Note: the PDK is modified. The flow below ran on IHP SG13G2 with a modified .lib file, in which the cells' delays, pin capacitances and power were randomly rescaled. The results are therefore not those of the original IHP SG13G2. The other PDK files (.lef, .gds, wire RC) are unchanged.

## src/rtl/common_split_buffer4.sv

```systemverilog
// 1-to-4 split buffer: one valid/ready stream fanned out by destination mask into
// four independent 2-entry registered FIFOs; input ready never sees consumer ready.

module common_split_buffer4_fifo #(
  parameter int BUFFER_WIDTH = 1
) (
  input  logic                    clk,
  input  logic                    reset,
  input  logic                    push,
  input  logic [BUFFER_WIDTH-1:0] push_data,
  input  logic                    pop_ready,
  output logic [BUFFER_WIDTH-1:0] head_data,
  output logic                    head_valid,
  output logic                    space
);

  logic [BUFFER_WIDTH-1:0] mem_p0 [2];
  logic [1:0]              count;
  logic                    rptr;
  logic                    wptr;
  logic                    pop;

  assign pop        = head_valid & pop_ready;
  assign head_data  = mem_p0[rptr];
  assign head_valid = (count != 2'd0);
  assign space      = (count < 2'd2);

  // Storage stage: push never arrives at count 2 because space gates it upstream.
  always_ff @(posedge clk or negedge reset) begin
    if (!reset) begin
      mem_p0[0] <= '0;
      mem_p0[1] <= '0;
      count     <= 2'd0;
      rptr      <= 1'b0;
      wptr      <= 1'b0;
    end else begin
      if (push) begin
        mem_p0[wptr] <= push_data;
        wptr         <= ~wptr;
      end
      if (pop) begin
        rptr <= ~rptr;
      end
      case ({push, pop})
        2'b10:   count <= count + 2'd1;
        2'b01:   count <= count - 2'd1;
        default: count <= count;
      endcase
    end
  end

endmodule

module common_split_buffer4 #(
  parameter int BUFFER_WIDTH = 1
) (
  input  logic                    clk,
  input  logic                    reset,
  input  logic [BUFFER_WIDTH-1:0] prev_i_data,
  input  logic [3:0]              prev_i_dst,
  input  logic                    prev_i_valid,
  output logic                    prev_o_ready,
  output logic [BUFFER_WIDTH-1:0] next0_o_data,
  output logic                    next0_o_valid,
  input  logic                    next0_i_ready,
  output logic [BUFFER_WIDTH-1:0] next1_o_data,
  output logic                    next1_o_valid,
  input  logic                    next1_i_ready,
  output logic [BUFFER_WIDTH-1:0] next2_o_data,
  output logic                    next2_o_valid,
  input  logic                    next2_i_ready,
  output logic [BUFFER_WIDTH-1:0] next3_o_data,
  output logic                    next3_o_valid,
  input  logic                    next3_i_ready
);

  logic [3:0]              space;
  logic [3:0]              push;
  logic [3:0]              port_ready;
  logic [3:0]              port_valid;
  logic [BUFFER_WIDTH-1:0] port_data [4];
  logic                    accept;

  // All-or-nothing multicast: ready only when every targeted port has room.
  assign prev_o_ready = &(~prev_i_dst | space);
  assign accept       = prev_i_valid & prev_o_ready;
  assign push         = {4{accept}} & prev_i_dst;

  assign port_ready = {next3_i_ready, next2_i_ready, next1_i_ready, next0_i_ready};

  for (genvar k = 0; k < 4; k++) begin : g_port
    common_split_buffer4_fifo #(
      .BUFFER_WIDTH(BUFFER_WIDTH)
    ) u_fifo (
      .clk       (clk),
      .reset     (reset),
      .push      (push[k]),
      .push_data (prev_i_data),
      .pop_ready (port_ready[k]),
      .head_data (port_data[k]),
      .head_valid(port_valid[k]),
      .space     (space[k])
    );
  end

  assign next0_o_data  = port_data[0];
  assign next1_o_data  = port_data[1];
  assign next2_o_data  = port_data[2];
  assign next3_o_data  = port_data[3];
  assign next0_o_valid = port_valid[0];
  assign next1_o_valid = port_valid[1];
  assign next2_o_valid = port_valid[2];
  assign next3_o_valid = port_valid[3];

endmodule

```

## config.mk

```make
export PLATFORM = ihp-sg13g2
export DESIGN_NAME = common_split_buffer4
export DESIGN_NICKNAME = d
export VERILOG_FILES = /design/src/rtl/common_split_buffer4.sv
export SDC_FILE = /design/constraint.sdc
export NUM_CORES = 1
export LEC_CHECK = 0
export BUFFER_PORTS_ARGS = -buffer_cell sg13g2_buf_4
export CAP_MARGIN = 10
export CORE_MARGIN = 17
export CORE_UTILIZATION = 45
export CTS_CLUSTER_DIAMETER = 150
export CTS_CLUSTER_SIZE = 8
export DETAILED_ROUTE_END_ITERATION = 8
export LIB_FILES = /design/modified/sg13g2_stdcell_typ_1p20V_25C.lib
export PLACE_DENSITY = 0.67
export SLEW_MARGIN = 30
export SYNTH_ARGS = -nofsm -noshare
export SYNTH_HDL_FRONTEND = slang
export SYNTH_HIERARCHICAL = 1
export SYNTH_SLANG_ARGS = --single-unit
```

## constraint.sdc

```tcl
create_clock -name clk -period 1.5 [get_ports clk]
set_input_delay 0.3 -clock clk [delete_from_list [all_inputs] [get_ports clk]]
set_output_delay 0.3 -clock clk [all_outputs]
set_load 0.02 [all_outputs]
```

## ihp-sg13g2_excerpts/config.mk

```make
# Excerpt of ihp-sg13g2/config.mk
# A value set with ?= is a default, which the design's own settings replace.
export DONT_USE_CELLS += \
sg13g2_lgcp_1 \
sg13g2_sighold \
sg13g2_slgcp_1 \
sg13g2_dfrbp_2
export CORE_MARGIN ?= 17.5
export PLACE_DENSITY ?= 0.65
export MIN_ROUTING_LAYER    ?= Metal2
export MAX_ROUTING_LAYER    ?= Metal5
```

## ihp-sg13g2_excerpts/tech.lef

```lef
# Excerpt of ihp-sg13g2/lef/sg13g2_tech.lef
LAYER Metal2
  TYPE ROUTING ;
  DIRECTION VERTICAL ;
  PITCH 0.48 ;
  WIDTH 0.20 ;
END Metal2
LAYER Metal3
  TYPE ROUTING ;
  DIRECTION HORIZONTAL ;
  PITCH 0.42 ;
  WIDTH 0.20 ;
END Metal3
LAYER Metal4
  TYPE ROUTING ;
  DIRECTION VERTICAL ;
  PITCH 0.48 ;
  WIDTH 0.20 ;
END Metal4
LAYER Metal5
  TYPE ROUTING ;
  DIRECTION HORIZONTAL ;
  PITCH 0.42 ;
  WIDTH 0.20 ;
END Metal5
# Excerpt of ihp-sg13g2/lef/sg13g2_stdcell.lef
SITE CoreSite
  CLASS CORE ;
  SIZE 0.48 BY 3.78 ;
END CoreSite
```

## ihp-sg13g2_excerpts/setRC.tcl

```tcl
# Excerpt of ihp-sg13g2/setRC.tcl
# Resistance in kohm and capacitance in pF, per um of wire. Final timing uses extracted values instead.
set_layer_rc -layer Metal2 -resistance 2.53519E-03 -capacitance 1.69121E-04
set_layer_rc -layer Metal3 -resistance 1.54329E-03 -capacitance 1.82832E-04
set_layer_rc -layer Metal4 -resistance 6.31424E-04 -capacitance 1.66454E-04
set_layer_rc -layer Metal5 -resistance 6.84051E-04 -capacitance 8.57431E-05
set_wire_rc -signal -resistance 2.07259E-03 -capacitance 1.73072E-04
set_wire_rc -clock -resistance 2.48603E-03 -capacitance 1.44812E-04
```

## ihp-sg13g2_excerpts/modified/cells.lib

```liberty
/* Modified .lib (not the original IHP SG13G2 values) */
/* An excerpt, not the whole library; the values are the modified ones that the flow read. It holds,
   for a selection of cell families, the type with the most total area after synthesis of run 1.
   Some cells of the worst setup path after synthesis of run 1 are included. Delay tables are given
   for some arcs of that path, cut to the rows and columns near its slews and loads. Where several
   tables fit an arc's edges, the slowest sets its delay; tables that set no delay on this path are
   left out. Further tables are examples, with their first few index points only. Everything else is
   left out. */
/* /design/modified/sg13g2_stdcell_typ_1p20V_25C.lib (modified) */
library (sg13g2_stdcell_typ_1p20V_25C) {
  delay_model : table_lookup;
  capacitive_load_unit (1,pf);
  leakage_power_unit : "1pW";
  time_unit : "1ns";
  voltage_unit : "1V";
  nom_voltage : 1.2;
  power_lut_template (POWER_7x7ds1) {
    variable_1 : input_transition_time;
    variable_2 : total_output_net_capacitance;
  }
  lu_table_template (TIMING_DELAY_7x7ds1) {
    variable_1 : input_net_transition;
    variable_2 : total_output_net_capacitance;
  }
  power_lut_template (passive_POWER_7x1ds1) {
    variable_1 : input_transition_time;
  }
  cell (sg13g2_a21oi_1) {
    area : 9.072;
    cell_leakage_power : 65.2519;
    pin (Y) {
      direction : "output";
      function : "!((A1*A2)+B1)";
      max_capacitance : 0.3;
      timing () {
        related_pin : "A1";
        timing_sense : negative_unate;
        timing_type : combinational;
        cell_rise (TIMING_DELAY_7x7ds1) {
          index_1 ("0.0186, 0.0966");
          index_2 ("0.001, 0.0234");
          values ( \
            "0.0328371, 0.125092", \
            "0.0508535, 0.147813" \
          );
        }
      }
    }
    pin (A1) {
      direction : "input";
      capacitance : 0.00304406;
    }
    pin (A2) {
      direction : "input";
      capacitance : 0.00307998;
    }
    pin (B1) {
      direction : "input";
      capacitance : 0.00290707;
    }
  }
  cell (sg13g2_and4_1) {
    area : 14.5152;
    cell_leakage_power : 98.7408;
    pin (X) {
      direction : "output";
      function : "(A*B*C*D)";
      max_capacitance : 0.3;
      timing () {
        related_pin : "A";
        timing_sense : positive_unate;
        timing_type : combinational;
        cell_rise (TIMING_DELAY_7x7ds1) {
          index_1 ("0.0186, 0.0966, 0.174");
          index_2 ("0.001, 0.0234, 0.039");
          values ( \
            "0.0682698, 0.11799, 0.145331", \
            "0.086316, 0.136448, 0.16374", \
            "0.101055, 0.151737, 0.179211" \
          );
        }
      }
    }
    pin (A) {
      direction : "input";
      capacitance : 0.00191951;
    }
    pin (B) {
      direction : "input";
      capacitance : 0.00202159;
    }
    pin (C) {
      direction : "input";
      capacitance : 0.00201786;
    }
    pin (D) {
      direction : "input";
      capacitance : 0.00202431;
    }
  }
  cell (sg13g2_dfrbpq_1) {
    area : 48.9888;
    cell_leakage_power : 316.52;
    pin (Q) {
      direction : "output";
      function : "IQ";
      max_capacitance : 0.3;
      timing () {
        related_pin : "CLK";
        timing_sense : non_unate;
        timing_type : rising_edge;
        cell_rise (TIMING_DELAY_7x7ds1) {
          index_1 ("0.0186, 0.0966");
          index_2 ("0.001, 0.0234");
          values ( \
            "0.17038, 0.241496", \
            "0.211332, 0.283075" \
          );
        }
      }
    }
    pin (CLK) {
      direction : "input";
      capacitance : 0.00213265;
      internal_power () {
        rise_power (passive_POWER_7x1ds1) {
          index_1 ("0.0186, 0.0966");
          values ( \
            "0.0111573, 0.0107671" \
          );
        }
      }
    }
    pin (D) {
      direction : "input";
      capacitance : 0.00109311;
    }
    pin (RESET_B) {
      direction : "input";
      capacitance : 0.00391673;
    }
    ff (IQ,IQN) {
      clear : "RESET_B'";
      clocked_on : "CLK";
      next_state : "D";
    }
  }
  cell (sg13g2_inv_1) {
    area : 5.4432;
    cell_leakage_power : 45.9923;
    pin (Y) {
      direction : "output";
      function : "!(A)";
      max_capacitance : 0.3;
      timing () {
        related_pin : "A";
        timing_sense : negative_unate;
        timing_type : combinational;
        cell_rise (TIMING_DELAY_7x7ds1) {
          index_1 ("0.0186, 0.0966");
          index_2 ("0.001, 0.0234");
          values ( \
            "0.0158348, 0.0653706", \
            "0.0306717, 0.0980818" \
          );
        }
      }
    }
    pin (A) {
      direction : "input";
      capacitance : 0.00275275;
    }
  }
  cell (sg13g2_mux2_1) {
    area : 18.144;
    cell_leakage_power : 184.754;
    pin (X) {
      direction : "output";
      function : "(!S*A0)+(S*A1)";
      max_capacitance : 0.3;
      timing () {
        related_pin : "S";
        timing_sense : negative_unate;
        timing_type : combinational;
        when : "(A0 * !A1)";
        cell_fall (TIMING_DELAY_7x7ds1) {
          index_1 ("0.0186, 0.0966");
          index_2 ("0.001, 0.0234");
          values ( \
            "0.108113, 0.159654", \
            "0.134154, 0.185638" \
          );
        }
      }
      internal_power () {
        related_pin : "S";
        rise_power (POWER_7x7ds1) {
          index_1 ("0.0186, 0.0966");
          index_2 ("0.001, 0.0234, 0.039");
          values ( \
            "0.0112552, 0.0117271, 0.0117612", \
            "0.0111419, 0.0115899, 0.0116624" \
          );
        }
      }
    }
    pin (A0) {
      direction : "input";
      capacitance : 0.00250249;
    }
    pin (A1) {
      direction : "input";
      capacitance : 0.00259615;
    }
    pin (S) {
      direction : "input";
      capacitance : 0.00454528;
    }
  }
  cell (sg13g2_nand2_1) {
    area : 7.2576;
    cell_leakage_power : 42.2477;
    pin (Y) {
      direction : "output";
      function : "!(A*B)";
      max_capacitance : 0.3;
    }
    pin (A) {
      direction : "input";
      capacitance : 0.00227988;
    }
    pin (B) {
      direction : "input";
      capacitance : 0.00235271;
    }
  }
  cell (sg13g2_nand2b_1) {
    area : 9.072;
    pin (Y) {
      direction : "output";
      function : "!(!A_N*B)";
      max_capacitance : 0.3;
      timing () {
        related_pin : "B";
        timing_sense : negative_unate;
        timing_type : combinational;
        cell_rise (TIMING_DELAY_7x7ds1) {
          index_1 ("0.0186, 0.0966");
          index_2 ("0.001, 0.0234, 0.039");
          values ( \
            "0.0232795, 0.0805336, 0.119181", \
            "0.0465819, 0.119107, 0.158715" \
          );
        }
      }
    }
    pin (A_N) {
      direction : "input";
      capacitance : 0.00177132;
    }
    pin (B) {
      direction : "input";
      capacitance : 0.00239004;
    }
  }
  cell (sg13g2_nand4_1) {
    area : 10.8864;
    pin (Y) {
      direction : "output";
      function : "!(A*B*C*D)";
      max_capacitance : 0.3;
      timing () {
        related_pin : "D";
        timing_sense : negative_unate;
        timing_type : combinational;
        cell_fall (TIMING_DELAY_7x7ds1) {
          index_1 ("0.0186, 0.0966");
          index_2 ("0.001, 0.0234");
          values ( \
            "0.0738311, 0.232192", \
            "0.0968267, 0.258087" \
          );
        }
      }
    }
    pin (A) {
      direction : "input";
      capacitance : 0.00226811;
    }
    pin (B) {
      direction : "input";
      capacitance : 0.00237817;
    }
    pin (C) {
      direction : "input";
      capacitance : 0.00239297;
    }
    pin (D) {
      direction : "input";
      capacitance : 0.00236948;
    }
  }
  cell (sg13g2_nor2_1) {
    area : 7.2576;
    pin (Y) {
      direction : "output";
      function : "!(A+B)";
      max_capacitance : 0.3;
      timing () {
        related_pin : "A";
        timing_sense : negative_unate;
        timing_type : combinational;
        cell_rise (TIMING_DELAY_7x7ds1) {
          index_1 ("0.0966, 0.174, 0.3294");
          index_2 ("0.001, 0.0234");
          values ( \
            "0.068235, 0.212202", \
            "0.0816067, 0.240444", \
            "0.097973, 0.290123" \
          );
        }
      }
    }
    pin (A) {
      direction : "input";
      capacitance : 0.00276702;
    }
    pin (B) {
      direction : "input";
      capacitance : 0.00265634;
    }
  }
  cell (sg13g2_nor2b_1) {
    area : 9.072;
    pin (Y) {
      direction : "output";
      function : "!(A+!B_N)";
      max_capacitance : 0.3;
      timing () {
        related_pin : "B_N";
        timing_sense : positive_unate;
        timing_type : combinational;
        cell_rise (TIMING_DELAY_7x7ds1) {
          index_1 ("0.174, 0.3294");
          index_2 ("0.001, 0.0234, 0.039");
          values ( \
            "0.132069, 0.269075, 0.362715", \
            "0.163966, 0.301801, 0.395659" \
          );
        }
      }
    }
    pin (A) {
      direction : "input";
      capacitance : 0.00266037;
    }
    pin (B_N) {
      direction : "input";
      capacitance : 0.002062;
    }
  }
  cell (sg13g2_nor3_2) {
    area : 16.3296;
    cell_leakage_power : 94.7121;
    pin (Y) {
      direction : "output";
      function : "!(A+B+C)";
      max_capacitance : 0.6;
    }
    pin (A) {
      direction : "input";
      capacitance : 0.00524132;
    }
    pin (B) {
      direction : "input";
      capacitance : 0.00523414;
    }
    pin (C) {
      direction : "input";
      capacitance : 0.00507038;
    }
  }
  cell (sg13g2_or2_1) {
    area : 9.072;
    cell_leakage_power : 81.5754;
    pin (X) {
      direction : "output";
      function : "(A+B)";
      max_capacitance : 0.3;
      timing () {
        related_pin : "A";
        timing_sense : positive_unate;
        timing_type : combinational;
        cell_rise (TIMING_DELAY_7x7ds1) {
          index_1 ("0.0186, 0.0966, 0.174");
          index_2 ("0.001, 0.0234, 0.039");
          values ( \
            "0.0383294, 0.0831919, 0.112726", \
            "0.0636007, 0.108819, 0.13839", \
            "0.079898, 0.125708, 0.15525" \
          );
        }
      }
    }
    pin (A) {
      direction : "input";
      capacitance : 0.00202437;
    }
    pin (B) {
      direction : "input";
      capacitance : 0.00188364;
    }
  }
  cell (sg13g2_xnor2_1) {
    area : 14.5152;
    cell_leakage_power : 134.389;
    pin (Y) {
      direction : "output";
      function : "!(A^B)";
      max_capacitance : 0.3;
      timing () {
        related_pin : "A";
        timing_sense : non_unate;
        timing_type : combinational;
        cell_rise (TIMING_DELAY_7x7ds1) {
          index_1 ("0.0186, 0.0966, 0.174");
          index_2 ("0.001, 0.0234, 0.039");
          values ( \
            "0.0495005, 0.169638, 0.251476", \
            "0.0745634, 0.198911, 0.28108", \
            "0.090133, 0.224194, 0.307073" \
          );
        }
      }
      internal_power () {
        related_pin : "B";
        rise_power (POWER_7x7ds1) {
          index_1 ("0.0186, 0.0966, 0.174");
          index_2 ("0.001, 0.0234");
          values ( \
            "0.011932, 0.0118824", \
            "0.0114262, 0.0116627", \
            "0.0114346, 0.0116836" \
          );
        }
      }
    }
    pin (A) {
      direction : "input";
      capacitance : 0.00522826;
    }
    pin (B) {
      direction : "input";
      capacitance : 0.00473213;
    }
  }
}
```

# results with the modified .lib
Use of the excerpt's cells after synthesis of run 1

Instances and area:

| library cell                 | number | area (sq um) |
|---|---|---|
| dfrbpq_1                     | 24     | 1175.7 |
| mux2_1                       | 15     | 272.2 |
| xnor2_1                      | 8      | 116.1 |
| nand2_1                      | 12     | 87.1 |
| a21oi_1                      | 9      | 81.6 |
| nand2b_1                     | 8      | 72.6 |
| nor3_2                       | 4      | 65.3 |
| and4_1                       | 4      | 58.1 |
| inv_1                        | 9      | 49.0 |
| or2_1                        | 4      | 36.3 |
| nor2_1                       | 4      | 29.0 |
| nor2b_1                      | 3      | 27.2 |
| nand4_1                      | 1      | 10.9 |
| types not in the excerpt (3) | 10     | 128.8 |
| all cells                    | 115    | 2209.9 |

Slew, load and delay along the worst setup path after synthesis of run 1

Ideal clock, no wire load.

Path type: in2reg
Arrival at the input port: 0.3000 ns

Arc by arc:

| library cell | timing arc | transitions  | slew at the input (ns) | fanout | load capacitance (pF) | cell delay (ns) | output arrival (ns) |
|---|---|---|---|---|---|---|---|
| nand2b_1     | B to Y     | fall to rise | 0.0000                 | 1      | 0.0025                | 0.0212          | 0.3212 |
| nand4_1      | D to Y     | rise to fall | 0.0203                 | 5      | 0.0139                | 0.1654          | 0.4866 |
| nor2_1       | A to Y     | fall to rise | 0.1645                 | 7      | 0.0219                | 0.2267          | 0.7133 |
| nor2b_1      | B_N to Y   | rise to rise | 0.2115                 | 1      | 0.0046                | 0.1617          | 0.8750 |
| mux2_1       | S to X     | rise to fall | 0.0633                 | 1      | 0.0011                | 0.1233          | 0.9983 |

Arrival: 0.9983 ns
Data required time: 1.3704 ns
Slack: 0.3721 ns

# results with the modified .lib
==> out/summary.txt, run 1 <==
Status: completed
IO Count: 21
Total gr overflow: 0
Avg WL per Cell: 21.73 µm
Pre-CTS WS: 252.6 ps
Clock Tree Buf Depth: 2
Slew Viols, Final: 0
Min-delay worst type: register to register
WL Metal3: 1374 µm
Tot GR Track Use: 0.04684
Die H: 104.1 µm
Synthesized instance count: 115
CP Launch Type: register
Antenna Nets Post-Route: 0
Register area: 1176 µm²
Final worst slack: 288.5 ps
Sw Ratio: 0.1921
Max Cap Violations: 0
Fin. Hold Viols: 0
Largest net degree at the start of global routing: 9
Post-CTS sizing: 0
IO Port Bufs: 20
Pre-antenna DRT Iters: 4
Die Width: 104.1 µm
Hold_buf cts: 0
First-pass GRT wire length: 5558 µm
CORE AREA: 4736 µm²
Tot Pwr: 2.276 mW
Setup Fix Bufs, Post-CTS: 0
Area contributors post-synth: dfrbpq_1, mux2_1, xnor2_1
Power Density: 867.5 nW/µm²
WS Path Type: register to register
CTS Root Cell: buf_4
WL Metal2: 1815 µm
CTS tree: done
# DRC: 0
Final Util: 0.5540
Ant. Diodes: 0
Fmax: 825.4 MHz
Internal power: 1.839 mW
Reg2Reg Launch Point: g_port[2].u_fifo/count[1]
Area delta synth->final: 18.72%
Cell Area, Synth: 2210 µm²
Most frequent cells after synthesis: dfrbpq_1, mux2_1, nand2_1
Worst slew pin tran: 210.6 ps
CTS buffer count: 5
Comb pwr share: 0.292
Initial Utilization: 0.4667
Clk pwr share: 0.117
Req. time, crit path: 1500 ps
# fillers: 256
Crit. Startpoint: g_port[2].u_fifo/count[1]
YS warnings: 7
Count leader, synth: dfrbpq_1
Post-synthesis sequential area ratio: 0.5320
HP Start: g_port[1].u_fifo/rptr
Post-Syn Nets: 127
Sequential power share: 0.591
Tap cells: 0
Clock Sinks: 24
Placed Area: 2551 µm²
Clock latency at the later pin of the worst-skew pair: 130 ps
Maximum level of the CTS H-tree: 2
Distinct cells, synth: 16
Ys flop type: dfrbpq_1
RSZ-0062 raised after global routing: no
Yosys reg bits: 24
Crit Path Max Fanout: 6
Vias per cell: 5.551
Final setup fails: 0
Synth Area per Inst: 19.22 µm²
Peak supply drop: 8468 µV
Synth area leader: dfrbpq_1
Final WL: 3194 µm
Fin area: 2624 µm²
Post-route setup TNS: 0 ps
Vias: 816
Fin crit share: 0.8077
Pins over their fanout limit: 0
Slew headroom: 0.9160
Clk_skew: 2.342 ps
Fin nets: 161
Number of global-route vias before repair: 888
Metal4 WL: 4 µm
Share of layout cells above drive strength 1: 0.2381
Min Tclk post-route: 1212 ps
Sw Pwr: 0.4373 mW
1st-iter DRT viols: 24
Clock Pin Slew Worst Setup and Hold Paths: 30 ps
CP arrival: 1210 ps
Multi-input gate area: 985.2 µm²
P_leak: 77.25 nW
Final Wtd Congestion: 0.4954
Yosys top cell area share: 0.5320
Row cnt: 18
Initial antenna violation count: 0
Capturing element type of the critical path: register
Die ar.: 10830 µm²
DP Wirelength: 2540 µm
## layer usage
layer	vias to the layer above	GRT usage	part of all wire
Metal3	2	0.06873	0.43
Metal4	0	0	0.0013
Metal5	-	0	0
Metal1	466	-	-
Metal2	348	0.1262	0.57
## path summary, 6_finish.rpt
path / endpoint / slack, ps / cells past startpoint
worst max-delay path: g_port[0].u_fifo/count[1] / 290 / 8
max in group asynchronous: g_port[1].u_fifo/count[0] / 830 / 3
worst min register to register: g_port[1].u_fifo/rptr / 290 / 1
worst max register to register: g_port[0].u_fifo/count[1] / 290 / 8
worst min-delay path: g_port[1].u_fifo/rptr / 290 / 1
min in group asynchronous: g_port[0].u_fifo/count[0] / 330 / 1
## worst max-delay path: stages (launching register included)
cell and delay [ps]:
dfrbpq_1 240, inv_1 50, nand2b_1 60, nand4_1 200
nor2_1 200, buf_1 110, nand2b_1 70, a21oi_1 50
nor3_2 90
## area by class of cell
class                   instances  share of cell area
flip-flops and latches         24              0.4481
multi-input cells              82              0.3755
repair buffers                 27              0.1300
clock buffers                   5             0.02766
inverters                       9             0.01867
## cells by family (layout without fill, tap and decap cells)
logic type / Yosys count / in the layout / share of synthesized area
mux: 15 / 15 / 0.1232
xor+xnor: 12 / 12 / 0.07882
flops: 24 / 24 / 0.5320
buf+inv: 9 / 41 / 0.02217
compound gates: 9 / 9 / 0.03695
simple gates: 46 / 46 / 0.2069
## through the flow
step,instances,hold WS [ps]
after floorplan,115,267.6
after global placement,142,283.1
after detailed placement,142,286.0
after CTS,147,298.0
after global routing,147,311.4
final,147,293.4
## power by group through the flow
stage | Combinational (mW) | Sequential, mW | Clock (mW)
CTS | 0.678 | 1.35 | 0.275
global route | 0.719 | 1.37 | 0.300
finish | 0.666 | 1.34 | 0.266
global placement | 0.663 | 1.35 | 0
floorplan | 0.440 | 1.32 | 0
detailed placement | 0.677 | 1.35 | 0
## placed cells by master (no fill, tap or decap), drive strengths merged
| cell type | n |
|---|---|
| buf | 32 |
| dfrbpq | 24 |
| mux2 | 15 |
| nand2 | 15 |
| inv | 9 |
| a21oi | 9 |
| nand2b | 8 |
| xnor2 | 8 |
| nor2b | 6 |
| nor2 | 4 |
| or2 | 4 |
| and4 | 4 |
| nor3 | 4 |
| xor2 | 4 |
| nand4 | 1 |
## registers in the layout, summed over array words and instances, names as in the netlist
name	count
g_port.u_fifo/count	8
g_port.u_fifo/mem_p0	8
g_port.u_fifo/rptr	4
g_port.u_fifo/wptr	4
(Power assumes the default switching activity.)
==> run 2: changes to the inputs <==
--- a/config.mk
+++ b/config.mk
@@ -5,6 +5,7 @@
 export SDC_FILE = /design/constraint.sdc
 export NUM_CORES = 1
 export LEC_CHECK = 0
+export ABC_AREA = 1
 export BUFFER_PORTS_ARGS = -buffer_cell sg13g2_buf_4
 export CAP_MARGIN = 10
 export CORE_MARGIN = 17
@@ -13,7 +14,7 @@
 export CTS_CLUSTER_SIZE = 8
 export DETAILED_ROUTE_END_ITERATION = 8
 export LIB_FILES = /design/modified/sg13g2_stdcell_typ_1p20V_25C.lib
-export PLACE_DENSITY = 0.67
+export PLACE_DENSITY = 0.69
 export SLEW_MARGIN = 30
 export SYNTH_ARGS = -nofsm -noshare
 export SYNTH_HDL_FRONTEND = slang
==> constraint.sdc (replaced) <==
create_clock -name clk -period 1.1 [get_ports clk]
set_input_delay 0.22 -clock clk [delete_from_list [all_inputs] [get_ports clk]]
set_output_delay 0.22 -clock clk [all_outputs]
set_load 0.02 [all_outputs]
# results with the modified .lib
==> out/summary.txt, run 2 <==
Post-synthesis compound-gate area fraction: 0.07859
Post-CTS sizing: 0
Tap cells: 0
Ys flop type: dfrbpq_1
DP Wirelength: 3024 µm
Crit path max-delay cell type: dfrbpq_1
Worst R2R Setup Slack: 240 ps
Max Cap Violations: 0
Post-Syn Nets: 180
Largest net degree at the start of global routing: 9
Most frequent cells in the layout: nand2_1, buf_4, inv_1, dfrbpq_1, o21ai_1
CTS tree: done
Largest family of logic cells by synthesized area: simple AND/OR/NAND/NOR gates
Number of global-route vias before repair: 1140
Ant. Diodes: 0
Status: completed
Fin. Hold Viols: 0
Slew Viols, Final: 0
Fin nets: 210
Fin crit share: 0.7793
CP Launch Type: register
Post-synthesis sequential area ratio: 0.4850
Synth area leader: dfrbpq_1
CTS buffer count: 5
Metal2 Use GR: 0.1252
Share of layout cells above drive strength 1: 0.2449
Vias: 1087
Commonest non-fill, non-tap cell in the layout: nand2_1
Synth Area per Inst: 14.43 µm²
Yosys reg bits: 24
Pins over their fanout limit: 0
WS Path Type: register to register
Antenna Nets Post-Route: 0
Maximum level of the CTS H-tree: 2
Peak supply drop: 16120 µV
RSZ-0062 raised after global routing: no
CP peak stage delay: 210 ps
CORE AREA: 4964 µm²
Placed cells: 191
Crit Path Max Fanout: 5
CP arrival: 860 ps
First-pass GRT wire length: 6199 µm
Area contributors post-synth: dfrbpq_1, nand2_1, o21ai_1
Clock latency at the later pin of the worst-skew pair: 130 ps
Clock Sinks: 24
IO Count: 21
Fmax: 1167 MHz
Avg WL per Cell: 18.58 µm
Min Tclk post-route: 857.2 ps
Post-route setup TNS: 0 ps
Tot GR Track Use: 0.04945
Clock Tree Buf Depth: 2
Metal3 GRT Util: 0.07820
Setup Fix Bufs, Post-CTS: 0
Row cnt: 18
IO Port Bufs: 20
Initial Utilization: 0.4883
Clock Pin Slew Worst Setup and Hold Paths: 30 ps
Total gr overflow: 0
Initial antenna violation count: 0
Distinct cells, synth: 18
Area delta synth->final: 15.87%
Final setup fails: 0
Vias per cell: 5.546
Top delay family on crit path: simple AND/OR/NAND/NOR gates
# DRC: 0
YS warnings: 7
CTS Root Cell: buf_4
Hold_buf cts: 0
CP bufs+invs: 3
Power Density: 1356 nW/µm²
Req. time, crit path: 1100 ps
Worst slew pin tran: 142.7 ps
Count leader, synth: nand2_1
Capturing element type of the critical path: register
GR Metal4 Demand/Resource: 0
1st-iter DRT viols: 68
GRT busiest layer: Metal2
Synthesized instance count: 168
Yosys top cell area share: 0.4850
XOR/XNOR share of the synthesized area: 0.02994
Fin area: 2809 µm²
Pre-antenna DRT Iters: 4
P_leak: 78.22 nW
Post-synthesis mux area share: 0.02994
Slew headroom: 0.9431
Final Wtd Congestion: 0.4714
Die Width: 107.4 µm
Largest regs: g_port.u_fifo/count (8), g_port.u_fifo/mem_p0 (8)
Worst path cell trace: inv_1 > inv_2 > nand2_2 > and2_2 > and4_1 > inv_1 > nand2_2 > and2_2 > nand2_1 > o21ai_1
Placed Area: 2736 µm²
Die H: 107.4 µm
Min-delay worst type: primary input to register
Most frequent cells after synthesis: nand2_1, dfrbpq_1, inv_1
Clk_skew: 2.067 ps
Final std cells w/o fill: 196
Die ar.: 11530 µm²
Cell Area, Synth: 2424 µm²
Final WL: 3641 µm
Simple-Gate Fraction of Synth Area: 0.3091
[run 2: changes by cell type after synthesis, sizes merged, moves of 2 or more]
| cell | previous run | this run |
|---|---|---|
| nor2b | 6 | 0 |
| nand2 | 15 | 58 |
| mux2 | 15 | 4 |
| and2 | 0 | 10 |
| nand4 | 1 | 3 |
| inv | 9 | 28 |
| nand2b | 8 | 0 |
| nor2 | 4 | 9 |
| xor2 | 4 | 1 |
| nor3 | 4 | 0 |
| a21oi | 9 | 5 |
| xnor2 | 8 | 4 |
| o21ai | 0 | 16 |
| or2 | 4 | 0 |
[run 2: final cells by class]
| type | instances | area (µm²) |
|---|---|---|
| flip-flops and latches | 24 | 1176 |
| clock buffers | 5 | 72.58 |
| repair buffers | 23 | 312.1 |
| multi-input cells | 116 | 1085 |
| inverters | 28 | 163.3 |
| fillers | 277 | 2156 |
[run 2: worst register-to-register path, delay by kind of cell, from the launching register on]
family | cells | stage delay, ps
and+or+nand+nor | 6 | 350
DFF | 1 | 210
buffers and inverters | 3 | 140
AOI/OAI and AO/OA | 1 | 20
[run 2: routing by layer]
layer   up-vias  routed length, µm  part of all wire
Metal2      472               2069              0.57
Metal3       11               1529              0.42
Metal5        -                  0                 0
Metal4        0                 42             0.012
Metal1      604                  -                 -
[run 2: cells by family after synthesis]
group | after synthesis
simple gates | 86
buf+inv | 28
flops | 24
compound gates | 21
xor+xnor | 5
mux | 4
[run 2: power by group]
group | switching (mW) | internal [mW] | total (mW)
sequential | 0.177 | 1.79 | 1.97
clock | 0.146 | 0.207 | 0.353
combinational | 0.637 | 0.847 | 1.48
total | 0.960 | 2.85 | 3.81
[run 2: path summary, 6_finish.rpt]
check,start,end,cells after the start
max reg2reg,g_port[0].u_fifo/count[1],g_port[1].u_fifo/count[1],10
min in group asynchronous,reset,g_port[0].u_fifo/count[1],1
min,prev_i_data,g_port[0].u_fifo/mem_p0[0],3
min reg2reg,g_port[1].u_fifo/mem_p0[0],g_port[1].u_fifo/mem_p0[0],2
max,g_port[0].u_fifo/count[1],g_port[1].u_fifo/count[1],10
max in group asynchronous,reset,g_port[3].u_fifo/count[0],2
[run 2: per-stage QoR]
step	total power [mW]	util	hold slack (ps)	worst slack, ps
finish	3.808	0.5658	236.8	242.8
CTS	3.854	0.5658	232.5	228.5
detailed placement	3.484	0.5512	273.1	244.6
floorplan	2.954	-	260.2	345.8
global route	4.052	0.5658	233.6	147.6
global placement	3.427	0.5512	268.3	271.6
